### src/rtl/serial_sub_pkg.sv
// ============================================================================
// Module      : serial_sub_pkg
// Description : Shared state encoding and default width for serial_subtractor.
// Revision    : 1.0 - initial release
// ============================================================================
`default_nettype none

package serial_sub_pkg;

    localparam int C_DEFAULT_WIDTH = 8;

    typedef enum logic [1:0] {
        S_IDLE  = 2'd0,
        S_SHIFT = 2'd1,
        S_DONE  = 2'd2
    } state_t;

endpackage : serial_sub_pkg

`default_nettype wire

### src/rtl/fs_cell.sv
// ============================================================================
// Module      : fs_cell
// Description : One-bit full-subtractor cell computing a - b - bin.
// Revision    : 1.0 - initial release
// ============================================================================
`default_nettype none

module fs_cell (
    input  logic a,
    input  logic b,
    input  logic bin,
    output logic d,
    output logic bout
);

    assign d    = a ^ b ^ bin;
    assign bout = (~a & (b ^ bin)) | (b & bin);

endmodule : fs_cell

`default_nettype wire

### src/rtl/serial_subtractor.sv
// ============================================================================
// Module      : serial_subtractor
// Description : Bit-serial unsigned subtractor, LSB first, one bit per clock.
// Revision    : 1.0 - initial release
// ============================================================================
`default_nettype none

module serial_subtractor
    import serial_sub_pkg::*;
#(
    parameter int WIDTH = C_DEFAULT_WIDTH
) (
    input  logic             clk,
    input  logic             rst_n,
    input  logic             start,
    input  logic [WIDTH-1:0] A,
    input  logic [WIDTH-1:0] B,
    output logic             busy,
    output logic             done,
    output logic [WIDTH-1:0] Diff,
    output logic             Borrow
);

    localparam int             CW     = $clog2(WIDTH + 1);
    localparam logic [CW-1:0]  C_LAST = CW'(WIDTH - 1);

    state_t           r_state;
    logic [WIDTH-1:0] r_a;
    logic [WIDTH-1:0] r_b;
    logic [WIDTH-1:0] r_res;
    logic             r_bor;
    logic [CW-1:0]    r_cnt;

    logic             w_d;
    logic             w_bout;
    logic [WIDTH-1:0] w_res_next;

    fs_cell u_cell (
        .a    (r_a[0]),
        .b    (r_b[0]),
        .bin  (r_bor),
        .d    (w_d),
        .bout (w_bout)
    );

    // Difference bits enter at the MSB so the LSB-first result lands aligned.
    assign w_res_next = {w_d, r_res[WIDTH-1:1]};

    always_ff @(posedge clk or negedge rst_n) begin
        if (!rst_n) begin
            r_state <= S_IDLE;
            busy    <= 1'b0;
            done    <= 1'b0;
            Diff    <= '0;
            Borrow  <= 1'b0;
            r_cnt   <= '0;
            r_a     <= '0;
            r_b     <= '0;
            r_res   <= '0;
            r_bor   <= 1'b0;
        end else begin
            done <= 1'b0;
            case (r_state)
                S_IDLE: begin
                    if (start) begin
                        r_a     <= A;
                        r_b     <= B;
                        r_bor   <= 1'b0;
                        r_cnt   <= '0;
                        busy    <= 1'b1;
                        r_state <= S_SHIFT;
                    end
                end
                S_SHIFT: begin
                    r_res <= w_res_next;
                    r_bor <= w_bout;
                    r_a   <= r_a >> 1;
                    r_b   <= r_b >> 1;
                    r_cnt <= r_cnt + 1'b1;
                    if (r_cnt == C_LAST) begin
                        Diff    <= w_res_next;
                        Borrow  <= w_bout;
                        busy    <= 1'b0;
                        done    <= 1'b1;
                        r_state <= S_DONE;
                    end
                end
                S_DONE: begin
                    r_state <= S_IDLE;
                end
                default: begin
                    r_state <= S_IDLE;
                    busy    <= 1'b0;
                end
            endcase
        end
    end

endmodule : serial_subtractor

`default_nettype wire

### config.mk
export PLATFORM = ihp-sg13g2
export DESIGN_NAME = serial_subtractor
export DESIGN_NICKNAME = d
export VERILOG_FILES = /design/src/rtl/serial_sub_pkg.sv /design/src/rtl/fs_cell.sv /design/src/rtl/serial_subtractor.sv
export SDC_FILE = /design/constraint.sdc
export NUM_CORES = 1
export LEC_CHECK = 0
export BUFFER_PORTS_ARGS = -buffer_cell sg13g2_buf_2
export CAP_MARGIN = 25
export CORE_MARGIN = 24
export CORE_UTILIZATION = 30
export DETAILED_ROUTE_END_ITERATION = 10
export SLEW_MARGIN = 20
export SYNTH_ARGS = -nofsm -noshare
export SYNTH_HDL_FRONTEND = slang
export SYNTH_SLANG_ARGS = --single-unit
### constraint.sdc
create_clock -name clk -period 1.2 [get_ports clk]
set_input_delay 0.18 -clock clk [delete_from_list [all_inputs] [get_ports clk]]
set_output_delay 0.18 -clock clk [all_outputs]
set_load 0.05 [all_outputs]
Word-level counts from Yosys, hierarchy flattened
Index checks and enable logic that the tools add are counted.
Storage, ports and cells
  logic and storage cells: 46
  register bits after elaboration: 42
  output and inout bits: 11
Cells by class
  bitwise operators: 8
  add/subtract/negate cells: 1
  eq/ne operators: 5
  reductions and logical operators: 6
  multiplexer cells: 16
Operator list (number)
  8-bit one-hot mux with 2 select lines: 2
  8-bit 2-to-1 mux: 2
  4-bit one-hot mux with 2 select lines: 1
  2-bit AND reduction: 3
  1-bit 2-to-1 mux: 5
  4-bit by 1-bit adder with 4-bit output (second input constant): 1
  4-bit by 3-bit == test with 1-bit output (second input constant): 1
  2-bit 2-to-1 mux: 2
  4-bit 2-to-1 mux: 1
  2-bit != test (second input constant): 2
  2-bit one-hot mux with 2 select lines: 1
  1-bit one-hot mux with 3 select lines: 1
  3-bit AND reduction: 1
  1-bit bitwise XOR: 3
  1-bit bitwise AND: 2
  2-bit by 1-bit == test with 1-bit output (second input constant): 1
  2-bit == test (second input constant): 1
  2-bit zero test: 1
  1-bit NOT: 2
  1-bit one-hot mux with 2 select lines: 1
  2-bit nonzero test: 1
  1-bit OR: 1

Longest topological paths before layout
Gate-level depths: netlist of the first run.
  word-level depth: 4
  gate-level depth with buffers: 6
  gate-level depth less buffers: 4

Cells and area by module
From an unflattened synthesis of the first run, not the netlist that was laid out.
Second synthesis, totals
  cells, all modules: 163
  area total of the unflattened synthesis: 3290.6 um^2
Modules (own cells, without submodules)
  serial_subtractor: times used 1, cells an instance 158, sequential area each 2008.5 um^2, area an instance 3230.8 um^2
  fs_cell: times used 1, cells an instance 5, sequential area each 0.0 um^2, area an instance 59.9 um^2

Worst setup path before layout of the first run
OpenSTA, ideal clock, no wires.
  path kind: register -> register
  start: register r_state[0]
  end: register Borrow
  library setup time: 123 ps
  path buffers: 2
  setup slack: 293 ps
  data arrival time: 784 ps
  cell stages (with the launch flop): 6
  cells stage by stage: dfrbpq_1 > nand2b_1 > buf_4 > nor3_2 > buf_8 > mux2_1
Between the ends
  cells in the longest elaborated chain, start to end: 2
RTL lines
  from (decl): line serial_subtractor.sv:27  | state_t r_state;
  from (signal assigned): line serial_subtractor.sv:51  | r_state <= S_IDLE;
  from (signal assigned): line serial_subtractor.sv:71  | r_state <= S_SHIFT;
  from (signal assigned): line serial_subtractor.sv:85  | r_state <= S_DONE;
  2-bit by 1-bit == test with 1-bit output: line serial_subtractor.sv:63  | case (r_state)
  2-bit AND reduction (no source line)
  to (signal assigned): line serial_subtractor.sv:82  | Borrow <= w_bout;
  to (decl): line serial_subtractor.sv:21  | output logic Borrow
Every way passes these cells.
A chain may end at the register's enable or synchronous reset.

Worst setup path after layout of the first run
  start: register r_state[0]
  end: register r_a[0]
Between the ends
  cells in the longest elaborated chain, start to end: 3
  elaborated cells on any way between the ends: 6
RTL lines
  2-bit by 1-bit == test with 1-bit output / 2-bit zero test (equally long branches): line serial_subtractor.sv:63
  2-bit nonzero test (no source line) / 2-bit != test (equally long branches)
  2-bit AND reduction (no source line)
  to (signal assigned): line serial_subtractor.sv:77  | r_a <= r_a >> 1;
  to (decl): line serial_subtractor.sv:28  | logic [WIDTH-1:0] r_a;
Parallel ways exist; a longest one is shown, timed or not.

==> results of run 1 <==
## cell usage after synthesis (all sizes together)
cell and n:
nand2 5, a21oi 2, o21ai 8, nand2b 3, a21o 3, nand3 1, xnor2 2, nor2 4
nor3 2, dfrbpq 41, mux2 45, inv 5, nor2b 1, a22oi 3, buf 6
## critical path, stage by stage, from the launching register on
cell,delay [ns]
dfrbpq_1,0.25
o21ai_1,0.35
buf_2,0.22
mux2_1,0.18
## power breakdown
| part | total [uW] | internal (uW) | switching, uW |
|---|---|---|---|
| Combinational | 1810 | 1020 | 793 |
| Sequential | 3000 | 2740 | 262 |
| Clock | 601 | 292 | 308 |
## kinds of logic (layout without fill, tap and decap cells)
logic type	Yosys count	in the layout	share of synthesized area, %
flops	41	41	61.2
compound gates	16	16	4.91
xor+xnor	2	2	0.884
buf+inv	11	68	3.92
simple gates	16	16	4.14
mux	45	45	25.0
## registers in the layout, summed over array words and instances (netlist names), 2 cells and up
name and cells:
Diff 8, r_a 8, r_b 8, r_cnt 4, r_res 7, r_state 2
## how the worst min path moves through the flow
stage	startpoint	end	slack, ns	depth (start not counted)
after floorplan	r_cnt[3]	r_state[1]	0.27	1
after global placement	r_b[7]	r_b[7]	0.30	2
after detailed placement	r_cnt[3]	r_state[1]	0.30	1
after CTS	A[7]	r_a[7]	0.18	3
after global routing	B[7]	r_b[7]	0.16	3
final	A[7]	r_a[7]	0.18	3
## per-layer routing
| metal | vias to the layer above | part of all wire (%) | GRT usage [%] |
|---|---|---|---|
| Metal3 | 8 | 51 | 5.91 |
| Metal5 | - | 0 | 0 |
| Metal2 | 461 | 48 | 6.62 |
| Metal1 | 605 | - | - |
| Metal4 | 0 | 0.77 | 0 |
## cells in the final DEF, fill, tap and decap left out
cell      instances
nand2_1           5
mux2_2            2
nand3_1           1
inv_1            12
buf_4             9
nor3_2            1
buf_2            32
dfrbpq_1         41
nor2b_1           1
nor2_1            4
o21ai_1           8
a21o_1            3
nor3_1            1
mux2_1           43
a22oi_1           3
xnor2_1           2
a21oi_1           2
buf_8             2
nand2b_1          3
buf_1            13
## stage by stage
step	utilization (%)	area [um2]	hold slack (ns)
global route	35.6	3780	0.165
CTS	35.6	3780	0.179
floorplan	-	3280	0.273
global placement	34.0	3610	0.303
detailed placement	34.0	3610	0.299
finish	35.6	3780	0.183
## area by class of cell
type	instances	share of cell area, %
Sequential cell	41	53.1
Multi-Input combinational cell	79	30.3
Inverter	5	0.719
Clock inverter	7	1.01
Clock buffer	9	3.45
Timing Repair Buffer	47	11.4
==> metrics.yaml, run 1 <==
grt_pass1_vias: 1223
numCtsBuffers: 9
criticalPathCategory: "register to register"
drcViolationCount: 0
multi_input_area_um2: 1150
fin_skew_ns: 0.00294
ant_nets: 0
post_drt_wl_per_cell_um: 26.9
crit_path_end_kind: "register"
route.layer.metal2.wl_um: 2440
die_x_um: 153
route.metal3.wl_um: 2570
hold_viol_final: 0
r2r_start: "r_state[0]"
grt_use_total_pct: 3.12
die_area_um2: 23300
post-route-period-util_pct: 92.9
wl_metal4_um: 39
yosys_warnings: 1
path_clk_slew_ns: 0.04
crit_end: "r_a[0]"
overflow: 0
status: "completed"
yosys.area.top_type: "dfrbpq_1"
syn_area_um2: 3280
ir_worst_vdd_uv: 19300
tns_ns: 0
areaGrowthSynthToFinish_pct: 15.2
yosysSeqAreaShare_pct: 61.2
io_pins: 30
tightest_slew_ns: 0.379
relSlewSlack_pct: 84.9
syn_avg_cell_area_um2: 25.1
ff_latch_area_um2: 2010
grt_max_degree: 9
critPathRequiredTime_ns: 1.31
place_ws_ns: 0.0671
port_buffers: 29
fmax_mhz: 897
synth_top_area_share_pct: 61.2
antenna_found_initial: 0
cts_tree: "done"
cts_setup_buffers: 0
rsz0062_at_grt: "false"
hold_buffers: 0
cp.arrival_ns: 1.23
maxCapViolCount: 0
coreArea_um2: 10600
ff2ff_path_depth: 3
ys_top_cells_by_area: "dfrbpq_1 (61%), mux2_1 (24%), o21ai_1 (2.2%)"
crit_fanout: 8
p_total_uw: 5420
drv_fanout: 0
vias: 1074
initial_utilization_pct: 30.9
netlist_instances: 131
finalSetupViolations: 0
r2r-end: "r_a[0]"
place_inst: 172
fin_nets: 202
worstSkewPairLatency_ns: 0.23
stdcell_count: 188
first_pass_iters: 4
layout-drive-gt1-share_pct: 24.5
synth_nets: 150
cellPowerDensity_nw_per_um2: 1430
fillers: 665
diodes: 0
reg2reg_slack_ns: 0.08
start_kind: "register"
leakagePower_uw: 0.450
num_rows: 27
cts_max_level: 3
drtIter0Drc: 38
taps: 0
clkSinkCount: 41
postCtsResizedCells: 0
synth_cell_types: 20
routed_wl_um: 5050
crit_start: "r_state[0]"
drv_slew: 0
hold_class: "input port to register"
grt_pass1_wl_um: 7830
clock-root-buffer: "buf_4"
place_congestion: 0.508
setup_slack_ns: 0.0846
min_period_ns: 1.12
clk_path_buf_depth: 2
die_y_um: 153
viasPerCell: 5.71
hpwl_um: 3880
synth_seq_cells: 41
No activity file was read; power rests on OpenSTA's default activity.
==> inputs of run 2 (changes only) <==
--- a/config.mk
+++ b/config.mk
@@ -10,6 +10,7 @@
 export CORE_MARGIN = 24
 export CORE_UTILIZATION = 30
 export DETAILED_ROUTE_END_ITERATION = 10
+export SKIP_CTS_REPAIR_TIMING = 1
 export SLEW_MARGIN = 20
 export SYNTH_ARGS = -nofsm -noshare
 export SYNTH_HDL_FRONTEND = slang
==> constraint.sdc (replaced) <==
create_clock -name clk -period 1.25 [get_ports clk]
set_input_delay 0.1875 -clock clk [delete_from_list [all_inputs] [get_ports clk]]
set_output_delay 0.1875 -clock clk [all_outputs]
set_load 0.05 [all_outputs]
==> run 2 against run 1 <==
Total power fell by 5.2%. Count of clock-buffer cells in the layout did not move. Sequential share of layout area up 0.49 points. Non-clock buffer count fell by 2. Setup slack better by 0.068 ns. Clock skew rose by 0.0011 ns. Sequential cell count stayed put. Die area is the same. Critical path type unchanged.
==> metrics.yaml, run 2 (synthesized netlist as in run 1, its figures left out) <==
status: "completed"
diodes: 0
cp.arrival_ns: 1.20
fin_nets: 200
crit_path_end_kind: "register"
cts_max_level: 3
clock-root-buffer: "buf_4"
ir_worst_vdd_uv: 6670
tightest_slew_ns: 0.228
relSlewSlack_pct: 90.9
fmax_mhz: 911
cts_tree: "done"
fin_skew_ns: 0.00404
layout_common_cells: "mux2_1 (43), dfrbpq_1 (41), buf_2 (30)"
viasPerCell: 5.60
mostFrequentLayoutCell: "mux2_1"
hpwl_um: 3720
numCtsBuffers: 9
first_pass_iters: 4
worstSkewPairLatency_ns: 0.22
r2r_start: "r_state[0]"
antenna_found_initial: 0
cellPowerDensity_nw_per_um2: 1370
clkSinkCount: 41
routed_wl_um: 4840
ant_nets: 0
hp-start: "A[7]"
fin_hold_ws_ns: 0.189
criticalPathCategory: "register to register"
p_sw_share_pct: 25.0
start_kind: "register"
grt_use_total_pct: 2.97
grt_max_degree: 9
coreArea_um2: 10600
drcViolationCount: 0
post_drt_wl_per_cell_um: 26.0
place_congestion: 0.510
internal_power_uw: 3850
crit_fanout: 8
die_area_um2: 23300
tns_ns: 0
top_regs: "Diff x8, r_a x8, r_b x8"
grt_pass1_wl_um: 7500
areaGrowthSynthToFinish_pct: 14.1
rsz0062_at_grt: "false"
drv_fanout: 0
leakagePower_uw: 0.450
crit_start: "r_state[0]"
maxCapViolCount: 0
grt_pass1_vias: 1186
p_clk_share_pct: 11.1
die_y_um: 153
num_rows: 27
port_buffers: 29
initial_utilization_pct: 30.9
drtIter0Drc: 29
vias: 1041
critPathRequiredTime_ns: 1.36
reg2reg_slack_ns: 0.15
die_x_um: 153
min_period_ns: 1.10
drv_slew: 0
path_clk_slew_ns: 0.04
hold_class: "input port to register"
clk_path_buf_depth: 2
overflow: 0
finalSetupViolations: 0
post-route-period-util_pct: 87.8
io_pins: 30
layout-drive-gt1-share_pct: 23.1
taps: 0
seqPwrFrac_pct: 56.1
p_sw_uw: 1290
combPwrFrac_pct: 32.8
hold_viol_final: 0
## run 2: final timing paths
check	to	cells past startpoint
worst max register to register	Diff[1]	4
min in group asynchronous	r_b[6]	2
worst min register to register	r_state[1]	1
worst min-delay path	r_a[7]	3
max in group asynchronous	Diff[2]	2
worst max-delay path	Diff[1]	4
## run 2: through the flow
| step | worst slack [ns] | area, um2 | std cells | utilization, % | total power [uW] |
|---|---|---|---|---|---|
| 4_1_cts | 0.149 | 3750 | 186 | 35.3 | 5200 |
| 3_3_place_gp | 0.209 | 3580 | 170 | 33.7 | 4590 |
| 6_report | 0.153 | 3750 | 186 | 35.3 | 5130 |
| 5_1_grt | 0.0846 | 3750 | 186 | 35.3 | 5410 |
| 3_5_place_dp | 0.182 | 3580 | 170 | 33.7 | 4620 |
| 2_1_floorplan | 0.343 | 3280 | 131 | - | 4310 |
## run 2: power groups by stage
| stage | sequential (uW) | combinational [uW] | clock (uW) |
|---|---|---|---|
| 6_report | 2880 | 1690 | 571 |
| 5_1_grt | 2940 | 1820 | 649 |
| 4_1_cts | 2890 | 1710 | 597 |
| 3_5_place_dp | 2910 | 1700 | 0 |
| 3_3_place_gp | 2910 | 1680 | 0 |
| 2_1_floorplan | 3100 | 1220 | 0 |
## run 2: layout make-up
class,instances,area (um2)
clock buffer,9,131
timing repair buffer,45,397
inverter,5,27.2
multi-input combinational,79,1150
fill,673,6880
sequential,41,2010
clock inverter,7,38.1
## run 2: routing by layer
metal | routed length (um) | global-route usage, % | part of all wire (%) | up-vias
Metal3 | 2490 | 5.55 | 51 | 7
Metal2 | 2310 | 6.39 | 48 | 434
Metal4 | 44 | 0 | 0.91 | 0
Metal5 | 0 | 0 | 0 | -
Metal1 | - | - | - | 600
## run 2: worst max-delay path, cell delays in order, from the launching register on
cell,delay (ns)
dfrbpq_1,0.26
nand2b_1,0.17
nor3_2,0.22
buf_8,0.15
mux2_2,0.17
